### src/rtl/axi_master_ofm_pkg.sv
// Shared definitions for the OFM write-burst master: FSM state encoding,
// AXI burst/response constants and the prefetch FIFO depth.
package axi_master_ofm_pkg;

    typedef enum logic [2:0] {
        ST_IDLE,
        ST_ADDR,
        ST_DATA,
        ST_RESP,
        ST_DONE
    } state_e;

    localparam logic [1:0]  AXI_BURST_INCR = 2'b01;
    localparam logic [1:0]  AXI_RESP_OKAY  = 2'b00;
    localparam int unsigned FIFO_DEPTH     = 2;

    // AXI AxSIZE encoding for a beat of the given number of bytes.
    function automatic logic [2:0] axi_size(input int unsigned bytes);
        return 3'($clog2(bytes));
    endfunction

endpackage

### src/rtl/axi_master_ofm_prefetch_fifo.sv
// Two-entry synchronous FIFO holding OFM buffer words ahead of the AXI
// write-data channel. Push and pop may happen in the same cycle; the
// caller guarantees it never pushes into a full FIFO.
module ofm_prefetch_fifo
    import axi_master_ofm_pkg::*;
#(
    parameter int unsigned DATA_W = 128
) (
    input  logic              clk,
    input  logic              rst,
    input  logic              push_i,
    input  logic [DATA_W-1:0] data_i,
    input  logic              pop_i,
    output logic [DATA_W-1:0] data_o,
    output logic [1:0]        count_o
);

    logic [DATA_W-1:0] mem_q [FIFO_DEPTH];
    logic              wr_ptr_q;
    logic              rd_ptr_q;
    logic [1:0]        count_q;

    // Storage, ring pointers and occupancy tracking.
    always_ff @(posedge clk or posedge rst) begin
        if (rst) begin
            for (int unsigned i = 0; i < FIFO_DEPTH; i++) begin
                mem_q[i] <= '0;
            end
            wr_ptr_q <= 1'b0;
            rd_ptr_q <= 1'b0;
            count_q  <= '0;
        end else begin
            if (push_i) begin
                mem_q[wr_ptr_q] <= data_i;
                wr_ptr_q        <= ~wr_ptr_q;
            end
            if (pop_i) begin
                rd_ptr_q <= ~rd_ptr_q;
            end
            count_q <= count_q + {1'b0, push_i} - {1'b0, pop_i};
        end
    end

    assign data_o  = mem_q[rd_ptr_q];
    assign count_o = count_q;

endmodule

### src/rtl/axi_master_ofm.sv
// AXI4 write-burst master draining the OFM buffer to external memory.
// One start_write issues a single INCR burst of BURST_LEN beats read from
// buffer addresses 0..BURST_LEN-1, waits for the write response and
// pulses done.
// Optional feature macro: AXI_MASTER_OFM_BRESP_CHECK_EN -- when defined,
// a non-OKAY bresp sets the sticky err flag; otherwise err is tied low.
module axi_master_ofm
    import axi_master_ofm_pkg::*;
#(
    parameter int unsigned AXI_ADDR_W = 32,
    parameter int unsigned AXI_DATA_W = 128,
    parameter int unsigned BUF_ADDR_W = 10,
    parameter int unsigned BURST_LEN  = 128
) (
    input  logic                    clk,
    input  logic                    rst,
    input  logic                    start_write,
    input  logic [AXI_ADDR_W-1:0]   base_addr,
    output logic                    done,
    output logic                    err,
    output logic [AXI_ADDR_W-1:0]   awaddr,
    output logic [7:0]              awlen,
    output logic [2:0]              awsize,
    output logic [1:0]              awburst,
    output logic                    awvalid,
    input  logic                    awready,
    output logic [AXI_DATA_W-1:0]   wdata,
    output logic [AXI_DATA_W/8-1:0] wstrb,
    output logic                    wlast,
    output logic                    wvalid,
    input  logic                    wready,
    input  logic [1:0]              bresp,
    input  logic                    bvalid,
    output logic                    bready,
    output logic                    rd_en,
    output logic [BUF_ADDR_W-1:0]   rd_addr,
    input  logic [AXI_DATA_W-1:0]   rd_data
);

    localparam int unsigned STRB_W     = AXI_DATA_W / 8;
    localparam logic [8:0]  BURST_CNT  = 9'(BURST_LEN);
    localparam logic [8:0]  LAST_BEAT  = 9'(BURST_LEN - 1);
    localparam logic [7:0]  AWLEN_VAL  = 8'(BURST_LEN - 1);
    localparam logic [2:0]  AWSIZE_VAL = axi_size(STRB_W);

    state_e                  state_q;
    logic [AXI_ADDR_W-1:0]   awaddr_q;
    logic [7:0]              awlen_q;
    logic [2:0]              awsize_q;
    logic [1:0]              awburst_q;
    logic                    awvalid_q;
    logic                    bready_q;
    logic                    done_q;

    logic [8:0]              issued_q;
    logic [8:0]              beat_q;
    logic [BUF_ADDR_W-1:0]   rd_addr_q;
    logic                    rd_en_q;
    logic                    rd_en_d;

    logic [AXI_DATA_W-1:0]   fifo_head;
    logic [1:0]              fifo_count;
    logic                    w_fire;

`ifdef AXI_MASTER_OFM_BRESP_CHECK_EN
    logic err_q;
    assign err = err_q;
`else
    logic unused_bresp;
    assign unused_bresp = ^bresp;
    assign err          = 1'b0;
`endif

    // Write-data channel is driven straight from the FIFO head.
    assign wvalid  = (state_q == ST_DATA) && (fifo_count != 2'd0);
    assign wdata   = fifo_head;
    assign wstrb   = {STRB_W{wvalid}};
    assign wlast   = wvalid && (beat_q == LAST_BEAT);
    assign w_fire  = wvalid && wready;

    assign awaddr  = awaddr_q;
    assign awlen   = awlen_q;
    assign awsize  = awsize_q;
    assign awburst = awburst_q;
    assign awvalid = awvalid_q;
    assign bready  = bready_q;
    assign done    = done_q;
    assign rd_en   = rd_en_d;
    assign rd_addr = rd_addr_q;

    // Issue a buffer read while reads remain and the word will have a FIFO
    // slot: occupancy plus the read already in flight, less this cycle's pop.
    always_comb begin
        rd_en_d = 1'b0;
        if ((state_q == ST_ADDR || state_q == ST_DATA) && (issued_q < BURST_CNT)) begin
            rd_en_d = ({1'b0, fifo_count} + {2'b00, rd_en_q}) < (3'd2 + {2'b00, w_fire});
        end
    end

    // Burst control FSM with registered AW/B channel outputs and status.
    always_ff @(posedge clk or posedge rst) begin
        if (rst) begin
            state_q   <= ST_IDLE;
            awaddr_q  <= '0;
            awlen_q   <= '0;
            awsize_q  <= '0;
            awburst_q <= '0;
            awvalid_q <= 1'b0;
            bready_q  <= 1'b0;
            done_q    <= 1'b0;
`ifdef AXI_MASTER_OFM_BRESP_CHECK_EN
            err_q     <= 1'b0;
`endif
        end else begin
            done_q <= 1'b0;
            unique case (state_q)
                ST_IDLE: begin
                    if (start_write) begin
                        awaddr_q  <= base_addr;
                        awlen_q   <= AWLEN_VAL;
                        awsize_q  <= AWSIZE_VAL;
                        awburst_q <= AXI_BURST_INCR;
                        awvalid_q <= 1'b1;
                        state_q   <= ST_ADDR;
`ifdef AXI_MASTER_OFM_BRESP_CHECK_EN
                        err_q     <= 1'b0;
`endif
                    end
                end
                ST_ADDR: begin
                    if (awvalid_q && awready) begin
                        awvalid_q <= 1'b0;
                        state_q   <= ST_DATA;
                    end
                end
                ST_DATA: begin
                    if (w_fire && wlast) begin
                        bready_q <= 1'b1;
                        state_q  <= ST_RESP;
                    end
                end
                ST_RESP: begin
                    if (bvalid) begin
                        bready_q <= 1'b0;
                        done_q   <= 1'b1;
                        state_q  <= ST_DONE;
`ifdef AXI_MASTER_OFM_BRESP_CHECK_EN
                        if (bresp != AXI_RESP_OKAY) begin
                            err_q <= 1'b1;
                        end
`endif
                    end
                end
                ST_DONE: begin
                    state_q <= ST_IDLE;
                end
                default: begin
                    state_q <= ST_IDLE;
                end
            endcase
        end
    end

    // Read pointer, issued-read and beat counters; cleared while idle.
    always_ff @(posedge clk or posedge rst) begin
        if (rst) begin
            issued_q  <= '0;
            beat_q    <= '0;
            rd_addr_q <= '0;
            rd_en_q   <= 1'b0;
        end else begin
            rd_en_q <= rd_en_d;
            if (state_q == ST_IDLE) begin
                issued_q  <= '0;
                beat_q    <= '0;
                rd_addr_q <= '0;
            end else begin
                if (rd_en_d) begin
                    issued_q  <= issued_q + 9'd1;
                    rd_addr_q <= rd_addr_q + BUF_ADDR_W'(1);
                end
                if (w_fire) begin
                    beat_q <= beat_q + 9'd1;
                end
            end
        end
    end

    ofm_prefetch_fifo #(
        .DATA_W (AXI_DATA_W)
    ) u_fifo (
        .clk     (clk),
        .rst     (rst),
        .push_i  (rd_en_q),
        .data_i  (rd_data),
        .pop_i   (w_fire),
        .data_o  (fifo_head),
        .count_o (fifo_count)
    );

endmodule

### config.mk
export PLATFORM = ihp-sg13g2
export DESIGN_NAME = axi_master_ofm
export DESIGN_NICKNAME = d
export VERILOG_FILES = /design/src/rtl/axi_master_ofm_pkg.sv /design/src/rtl/axi_master_ofm_prefetch_fifo.sv /design/src/rtl/axi_master_ofm.sv
export SDC_FILE = /design/constraint.sdc
export NUM_CORES = 1
export LEC_CHECK = 0
export BUFFER_PORTS_ARGS = -buffer_cell sg13g2_buf_2
export CAP_MARGIN = 20
export CORE_MARGIN = 25
export CORE_UTILIZATION = 40
export DETAILED_ROUTE_END_ITERATION = 10
export PLACE_DENSITY_LB_ADDON = 0.08
export SLEW_MARGIN = 0
export SYNTH_ARGS = -nofsm -noshare
export SYNTH_HDL_FRONTEND = slang
export SYNTH_SLANG_ARGS = --single-unit
export TNS_END_PERCENT = 1
### constraint.sdc
create_clock -name clk -period 5.9 [get_ports clk]
set_clock_uncertainty 0.2 [all_clocks]
set_input_delay 0.295 -clock clk [delete_from_list [all_inputs] [get_ports clk]]
set_output_delay 0.295 -clock clk [all_outputs]
set_load 0.05 [all_outputs]
==> results.ini, run 1 <==
[logic_synthesis]
synth-seq-cells=328
muxShareOfSynthArea_pct=29.2
yosysWarnings=1
synth_comb_area_leader=multiplexers
syn_avg_cell_area_um2=26.2
synthSimpleGateAreaFrac_pct=3.52
syn-instance-count=993
synth_xor_area_share_pct=1.12
seq_area_frac_synth_pct=61.8
synth_cell_types=37
synth_compound_area_share_pct=1.00
syn_area_mm2=0.0260

[drt]
wl_metal4_um=386
first_pass_iters=4
drc=0
viasPerCell=5.82
dr_total_vias=9413
wl_metal2_um=28800
wl_per_cell_um=34.5
wirelength_um=55900
ant_nets=0
drtIter0Drc=343
dr_wl_metal3_um=26700

[global_route]
grt_usage_pct=7.67
antenna_found_initial=0
grt_max_degree=9
grt_pass1_vias=10800
grt_pass1_wl_um=82400
grt.overflow.total=0

[sta]
layout_setup_ws_ns=3.32
max_freq_ghz=0.388
timing.final.crit_share_pct=43.7
maxSlewViolCount=0
tns_ns=0
period_minus_slack_ns=2.58
setup_violations=0
maxSlewHeadroom_pct=75.9
rsz0062_at_grt=false
worst_pin_slew_ns=0.603
hold_viol_final=0
drv_fanout=0
hold_ws_ns=0.0658

[place]
dp_hpwl_um=43000
io_buffers=366
place_inst=1396
routabilityCongestion=0.583
pre_cts_slack_ns=3.42

[floorplanning]
rows=67
io_pins=374
fp.dieH_um=305
num_tap_cells=0
initial_core_util_pct=40.4
die_width_um=305
design.die.area_mm2=0.0930
coreArea_mm2=0.0644

[critical_path]
crit_family=buffers and inverters
slowest_delay_ns=0.30
critPathMostFrequentCell=buf_1
worstPathArrival_ns=2.08
criticalPathCategory=register to output port
worst_setup_path_start_kind=register
crit_required_ns=5.41
path_max_fanout=8
crit_path_top_delay_cell=dfrbpq_1
path_cells=buf_1 > buf_1 > buf_1 > buf_1 > mux2_1 > buf_2
cp_num_buf_inv=5
end_kind=output port

[cells_and_area]
nFillCells=3312
final_cells=1618
nNetsFinal=1781
diodes=0
drive_above_1_share_pct=26.8
syn_to_final_growth_pct=32.9

[power_and_ir_drop]
pwr-share-clk_pct=17.9
p_int_uw=7490
p_seq_share_pct=44.2
max-vdd-ir-drop_uv=3080
power.density_mw_per_mm2=313
p_leak_uw=2.18
power_uw=10800
power.switching_uw=3330
switching_share_pct=30.8
pwr-share-comb_pct=38.0

[min_path]
hold_class=primary input to register

[cts]
tritoncts=built
cts_resized=0
root_buffer=buf_8
clkLatencyLatePin_ns=0.32
cts_buffers=50
clk_pin_slew_ns=0.03
cts_buffer_depth=3
cts.sinks=328
ctsHtreeMaxLevel=3

[run]
max_cap_violations=0

[outcome]
status=completed

## per-layer routing
layer   GRT usage (%)  vias to the layer above  part of all wire [%]
Metal1              -                     4989                     -
Metal2           17.8                     4383                    52
Metal3           13.3                       41                    48
Metal4              0                        0                  0.69
Metal5              0                        -                     0
## final timing paths
kind	from	endpoint	slack, ns	cells past startpoint
min reg2reg	u_fifo.wr_ptr_q	u_fifo.wr_ptr_q	0.08	1
max reg2reg	rd_en_q	u_fifo.mem_q[25]	3.52	8
min in group asynchronous	rst	bready	0.41	3
min	awready	state_q[1]	0.07	4
max	u_fifo.rd_ptr_q	wdata[13]	3.32	6
max in group asynchronous	rst	u_fifo.mem_q[166]	3.56	9
## cells by family (layout without fill, tap and decap cells)
logic type / Yosys count / in the layout
XOR/XNOR: 20 / 20
buffers and inverters: 104 / 725
other: 1 / 5
multiplexers: 419 / 419
AO/OA/AOI/OAI: 27 / 27
AND/OR/NAND/NOR: 94 / 94
flip-flops: 328 / 328
## registers in the layout, indices dropped and copies added (netlist names), 2 cells and up
| name | count |
|---|---|
| rd_addr | 10 |
| awaddr | 32 |
| u_fifo.mem_q | 256 |
| beat_q | 9 |
| u_fifo.count_o | 2 |
| issued_q | 9 |
| state_q | 3 |
## cell usage after synthesis, drive strengths merged
cell type | instances | area, um^2
a21o | 1 | 12.7
a21oi | 13 | 123
a221oi | 1 | 14.5
a22oi | 1 | 10.8
and3 | 5 | 63.5
and4 | 4 | 58.1
buf | 91 | 778
dfrbpq | 328 | 16100
inv | 13 | 78.0
mux2 | 419 | 7600
nand2 | 15 | 112
nand2b | 1 | 9.07
nand3 | 7 | 63.5
nand3b | 5 | 63.5
nand4 | 5 | 54.4
nor2 | 28 | 203
nor2b | 7 | 67.1
nor3 | 5 | 59.9
nor4 | 6 | 87.1
o21ai | 11 | 99.8
or2 | 2 | 18.1
or3 | 3 | 39.9
or4 | 1 | 14.5
tielo | 1 | 7.26
xnor2 | 14 | 203
xor2 | 6 | 87.1
## worst min-delay path, delay by kind of cell
family,cells,cell delay (ns)
AO/OA/AOI/OAI,1,0.06
buffers and inverters,1,0.06
AND/OR/NAND/NOR,2,0.13
## per-stage QoR
stage                     utilization (%)  instance area (um^2)
after floorplan                         -                 26000
after global placement               45.7                 29500
after detailed placement             45.7                 29500
after CTS                            53.6                 34600
after global routing                 53.6                 34600
final                                53.6                 34600
## power groups by stage
stage / Combinational [uW] / Sequential, uW / Clock, uW
floorplan: 2920 / 4920 / 0
global placement: 4080 / 4810 / 0
detailed placement: 4080 / 4810 / 0
CTS: 4180 / 4790 / 1960
global route: 4380 / 4870 / 2040
finish: 4110 / 4780 / 1930
## layout make-up
| cell class | count | area [um^2] | area share [%] |
|---|---|---|---|
| clock buffer | 57 | 2390 | 6.91 |
| inverter | 13 | 79.8 | 0.231 |
| multi-input combinational | 560 | 9070 | 26.2 |
| sequential | 328 | 16100 | 46.5 |
| tie | 5 | 36.3 | 0.105 |
| timing repair buffer | 655 | 6910 | 20.0 |
## placed cells by master (no fill, tap or decap), types with 3 or more instances in the layout
cell type        n
buf_16          48
a21oi_1         12
dfrbpq_1       328
buf_8            9
xnor2_1         14
inv_1           10
tielo            5
nand3_1          7
o21ai_1         11
nor2b_1          6
and4_1           4
dlygate4sd3_1  165
and3_1           5
nor3_1           3
xor2_1           6
nand2_1         14
buf_2          366
nand4_1          5
mux2_1         419
nand3b_1         5
nor4_1           4
nor2_1          28
buf_1          124
## timing repair
| item | CTS | global route |
|---|---|---|
| setup buffers | 0 | 0 |
| endpoints found under the hold margin | 295 | 0 |
| hold buffers | 165 | 0 |
Note: power is estimated with default switching activity, not from simulation.
==> run 2, diff against run 1 <==
==> constraint.sdc (replaced) <==
create_clock -name clk -period 2.24 [get_ports clk]
set_clock_uncertainty 0.2 [all_clocks]
set_input_delay 0.112 -clock clk [delete_from_list [all_inputs] [get_ports clk]]
set_output_delay 0.112 -clock clk [all_outputs]
set_load 0.05 [all_outputs]
==> results.ini, run 2 (same netlist as run 1, synthesis figures left out) <==
[power_and_ir_drop]
p_seq_share_pct=44.0  ; was 44.2%
p_int_uw=19800  ; was 7490 uW
p_leak_uw=2.16  ; was 2.18 uW
max-vdd-ir-drop_uv=9940  ; was 3080 uV
switching_share_pct=30.8  ; about the same
power_uw=28700  ; was 10,800 uW
power.switching_uw=8830  ; was 3330 uW
power.density_mw_per_mm2=822  ; was 313 mW/mm^2
pwr-share-comb_pct=38.1  ; was 38.0%
pwr-share-clk_pct=17.9  ; about the same

[floorplanning]
coreArea_mm2=0.0644  ; unchanged
die_width_um=305  ; unchanged
io_pins=374  ; unchanged
initial_core_util_pct=40.4  ; unchanged
rows=67  ; unchanged
num_tap_cells=0  ; unchanged
fp.dieH_um=305  ; unchanged
design.die.area_mm2=0.0930  ; unchanged

[global_route]
grt_usage_pct=7.70  ; was 7.67%
grt_pass1_vias=10900  ; was 10,800
antenna_found_initial=0  ; unchanged
grt_max_degree=9  ; unchanged
grt_pass1_wl_um=82600  ; was 82,400 um
grt.overflow.total=0  ; unchanged

[critical_path]
worst_setup_path_start_kind=register  ; unchanged
worstPathArrival_ns=1.56  ; was 2.08 ns
path_max_fanout=8  ; unchanged
criticalPathCategory=register to output port  ; unchanged
crit_required_ns=1.93  ; was 5.41 ns
end_kind=output port  ; unchanged
r2r-start=state_q[1]  ; was rd_en_q
crit_start=rd_en_q  ; was u_fifo.rd_ptr_q

[cts]
cts_resized=0  ; unchanged
ctsHtreeMaxLevel=3  ; unchanged
tritoncts=built  ; unchanged
cts_setup_buffers=0  ; unchanged
cts_buffers=50  ; unchanged
cts.sinks=328  ; unchanged
cts_buffer_depth=3  ; unchanged
clkLatencyLatePin_ns=0.32  ; about the same
clk_pin_slew_ns=0.03  ; about the same
ctsHoldBuffers=167  ; was 165
root_buffer=buf_8  ; unchanged

[drt]
dr_total_vias=9461  ; was 9,413
drtIter0Drc=360  ; was 343
first_pass_iters=4  ; unchanged
drc=0  ; unchanged
ant_nets=0  ; unchanged
wl_per_cell_um=34.1  ; was 34.5 um
wirelength_um=56000  ; was 55,900 um
viasPerCell=5.76  ; was 5.82

[cells_and_area]
multiInputGateArea_mm2=0.00907  ; unchanged
final_util_pct=54.1  ; was 53.6%
final_common_cell=mux2_1  ; unchanged
nFillCells=3293  ; was 3,312
regArea_mm2=0.0161  ; unchanged
largest_reg_flops=256  ; unchanged
diodes=0  ; unchanged
nNetsFinal=1805  ; was 1,781
regMostFlops=u_fifo.mem_q  ; unchanged
drive_above_1_share_pct=27.8  ; was 26.8%
final_cell_mix=mux2_1, buf_2, dfrbpq_1  ; unchanged
syn_to_final_growth_pct=34.0  ; was 32.9%

[run]
max_cap_violations=0  ; unchanged

[sta]
drv_fanout=0  ; unchanged
max_freq_ghz=0.533
timing.final.crit_share_pct=83.7
setup_violations=0  ; unchanged
hold_viol_final=0  ; unchanged
worst_pin_slew_ns=0.440  ; was 0.603 ns
rsz0062_at_grt=false  ; unchanged
period_minus_slack_ns=1.87
maxSlewHeadroom_pct=82.5  ; was 75.9%
maxSlewViolCount=0  ; unchanged
tns_ns=0  ; unchanged
hold_ws_ns=0.0789  ; was 0.0658 ns

[min_path]
hp-start=u_fifo.wr_ptr_q  ; was awready
hold_class=register to register  ; was primary input to register

[place]
routabilityCongestion=0.602  ; was 0.583
dp_hpwl_um=43500  ; was 43,000 um
io_buffers=366  ; unchanged

[outcome]
status=completed  ; unchanged

-- run 2: cell count changes in the layout (fill, tap and decap cells not counted), sizes merged --
cell,before,now
buf,547,569
dlygate4sd3,165,167
-- run 2: routing by layer --
| metal | up-vias | GRT usage, % | wire length (um) |
|---|---|---|---|
| Metal4 | 0 | 0 | 292 |
| Metal3 | 29 | 13.4 | 27100 |
| Metal5 | - | 0 | 0 |
| Metal2 | 4387 | 17.8 | 28600 |
| Metal1 | 5045 | - | - |
-- run 2: final cells by class --
type / count / share of cell area (%)
Clock buffer: 57 / 6.86
Multi-Input combinational cell: 560 / 26.0
Tie cell: 5 / 0.104
Sequential cell: 328 / 46.1
Inverter: 13 / 0.239
Timing Repair Buffer: 679 / 20.7
-- run 2: through the flow --
step                      setup WS [ns]  area, um^2  std cells
final                             0.365       34900       1642
after global routing              0.201       34900       1642
after CTS                         0.306       34900       1642
after detailed placement          0.513       29700       1418
after global placement            0.532       29700       1418
after floorplan                   0.294       26000        997
-- run 2: power by group through the flow --
stage / Sequential [uW] / Combinational [uW] / Clock (uW)
after floorplan: 12900 / 7700 / 0
after global placement: 12700 / 10900 / 0
after detailed placement: 12700 / 10900 / 0
after CTS: 12600 / 11100 / 5180
after global routing: 12800 / 11600 / 5400
final: 12600 / 10900 / 5120
-- run 2: path summary, 6_finish.rpt --
check	end	slack (ns)	cells past startpoint
max in group asynchronous	u_fifo.mem_q[161]	0.96	6
min	u_fifo.wr_ptr_q	0.08	1
max	rd_en	0.37	5
min in group asynchronous	u_fifo.mem_q[189]	0.22	3
max reg2reg	awaddr[6]	0.56	5
min reg2reg	u_fifo.wr_ptr_q	0.08	1
-- run 2: critical path: stages, from the launching register on --
cell      delay (ns)
dfrbpq_1        0.27
nand2_1         0.13
a221oi_1        0.40
or3_2           0.25
inv_4           0.06
buf_2           0.14
==> run 3, diff against run 2 <==
==> constraint.sdc (replaced) <==
create_clock -name clk -period 1.6 [get_ports clk]
set_clock_uncertainty 0.2 [all_clocks]
set_input_delay 0.08 -clock clk [delete_from_list [all_inputs] [get_ports clk]]
set_output_delay 0.08 -clock clk [all_outputs]
set_load 0.05 [all_outputs]
==> results.ini, run 3 (same netlist as run 1, synthesis figures left out) <==
[outcome]
status=completed  ; unchanged

[floorplanning]
num_tap_cells=0  ; unchanged
design.die.area_mm2=0.0930  ; unchanged
fp.dieH_um=305  ; unchanged
die_width_um=305  ; unchanged
io_pins=374  ; unchanged
initial_core_util_pct=40.4  ; unchanged
rows=67  ; unchanged
coreArea_mm2=0.0644  ; unchanged

[run]
max_cap_violations=0  ; unchanged

[cts]
tritoncts=built  ; unchanged
clk_pin_slew_ns=0.03  ; about the same
root_buffer=buf_8  ; unchanged
clkLatencyLatePin_ns=0.33  ; was 0.32 ns
ctsHtreeMaxLevel=3  ; unchanged
cts_buffers=50  ; unchanged
cts_buffer_depth=3  ; unchanged
cts.sinks=328  ; unchanged

[global_route]
antenna_found_initial=0  ; unchanged
grt.overflow.total=0  ; unchanged
grt_usage_pct=7.84  ; was 7.70%
grt_max_degree=9  ; unchanged
grt_pass1_vias=11000  ; was 10,900
grt_pass1_wl_um=84100  ; was 82,600 um

[place]
detailed_place.area_mm2=0.0299  ; was 0.0297 mm^2
dp_hpwl_um=43500  ; about the same
routabilityCongestion=0.587  ; was 0.602
io_buffers=366  ; unchanged

[cells_and_area]
final_util_pct=55.0  ; was 54.1%
nFillCells=3257  ; was 3,293
fin_area_mm2=0.0355  ; was 0.0349 mm^2
final_cell_mix=mux2_1, buf_2, dfrbpq_1  ; unchanged
final_common_cell=mux2_1  ; unchanged
diodes=0  ; unchanged
largest_reg_flops=256  ; unchanged
drive_above_1_share_pct=30.6  ; was 27.8%
nNetsFinal=1821  ; was 1,805
regMostFlops=u_fifo.mem_q  ; unchanged
syn_to_final_growth_pct=36.4  ; was 34.0%

[sta]
maxSlewViolCount=0  ; unchanged
hold_viol_final=0  ; unchanged
period_minus_slack_ns=1.52
max_freq_ghz=0.658
drv_fanout=0  ; unchanged
maxSlewHeadroom_pct=87.5  ; was 82.5%
rsz0062_at_grt=true  ; was false
setup_violations=0  ; unchanged
worst_pin_slew_ns=0.313  ; was 0.440 ns
timing.final.crit_share_pct=95.0

[power_and_ir_drop]
p_seq_share_pct=43.2  ; was 44.0%
power.switching_uw=12500  ; was 8830 uW
p_leak_uw=2.14  ; was 2.16 uW
pwr-share-comb_pct=39.2  ; was 38.1%
power_uw=40800  ; was 28,700 uW
switching_share_pct=30.6  ; was 30.8%
power.density_mw_per_mm2=1150  ; was 822 mW/mm^2
pwr-share-clk_pct=17.6  ; was 17.9%
p_int_uw=28300  ; was 19,800 uW
max-vdd-ir-drop_uv=33500  ; was 9940 uV

[drt]
wirelength_um=57000  ; was 56,000 um
drtIter0Drc=373  ; was 360
wl_per_cell_um=34.4  ; was 34.1 um
first_pass_iters=4  ; unchanged
dr_total_vias=9590  ; was 9,461
ant_nets=0  ; unchanged
drc=0  ; unchanged
viasPerCell=5.78  ; was 5.76

[min_path]
hold_class=register to register  ; unchanged

[critical_path]
r2r_setup_slack_ns=0.14  ; was 0.56 ns
worstPathArrival_ns=1.24  ; was 1.56 ns
path_max_fanout=8  ; unchanged
worst_setup_path_start_kind=register  ; unchanged
criticalPathCategory=register to output port  ; unchanged
crit_required_ns=1.32  ; was 1.93 ns
end_kind=output port  ; unchanged

-- run 3: cell types whose count changed in the layout (fill, tap and decap cells not counted), sizes merged --
cell         change
buf             +15
dlygate4sd3      +1
-- run 3: worst paths after layout --
check,start,end,cells past startpoint
worst max register to register,state_q[1],awaddr[18],6
worst min register to register,u_fifo.wr_ptr_q,u_fifo.wr_ptr_q,1
worst max-delay path,u_fifo.count_o[0],wstrb[14],6
min in group asynchronous,rst,beat_q[7],3
max in group asynchronous,rst,u_fifo.mem_q[210],6
worst min-delay path,u_fifo.wr_ptr_q,u_fifo.wr_ptr_q,1
-- run 3: routing by layer --
layer   GRT usage (%)  up-vias  wire length (um)  part of all wire [%]
Metal3           13.5       41             27000                    47
Metal2           18.2     4475             29700                    52
Metal4         0.0320        0               329                  0.58
Metal5              0        -                 0                     0
Metal1              -     5074                 -                     -
-- run 3: repair_timing --
item	4_1_cts	5_1_grt
setup buffers	1	4
hold buffers	168	0
pin swaps	1	3
endpoints found under the setup margin	108	97
resized for setup	30	38
hold endpoints to repair	315	0
-- run 3: cell type report --
cell class	instances	area, um^2	share of cell area, %
inverters	13	90.7	0.256
multi-input cells	560	9070	25.6
flip-flops and latches	328	16100	45.3
repair buffers	695	7800	22.0
tie cells	5	36.3	0.102
clock buffers	57	2390	6.74
-- run 3: worst max-delay path, cell delays in order (launching register included) --
cell and delay, ns:
dfrbpq_1 0.21, buf_8 0.09, or2_1 0.09, and3_1 0.15, buf_4 0.12, buf_4 0.12
buf_4 0.14
-- run 3: per-stage QoR --
stage               worst slack [ns]  cells  setup TNS (ns)  hold slack, ns
finish                        0.0806   1658               0          0.0792
global placement               0.190   1427               0          0.0723
CTS                          -0.0108   1654         -0.0502          0.0746
floorplan                    -0.0123    997         -0.0237         -0.0245
detailed placement             0.118   1428               0          0.0723
global route                 -0.0321   1658          -0.377          0.0657
-- run 3: power groups by stage --
stage / clock, uW / sequential [uW] / combinational, uW
final: 7160 / 17600 / 16000
after global routing: 7540 / 18000 / 17000
after CTS: 7240 / 17700 / 15900
after detailed placement: 0 / 17700 / 15400
after global placement: 0 / 17700 / 15400
after floorplan: 0 / 18000 / 10800
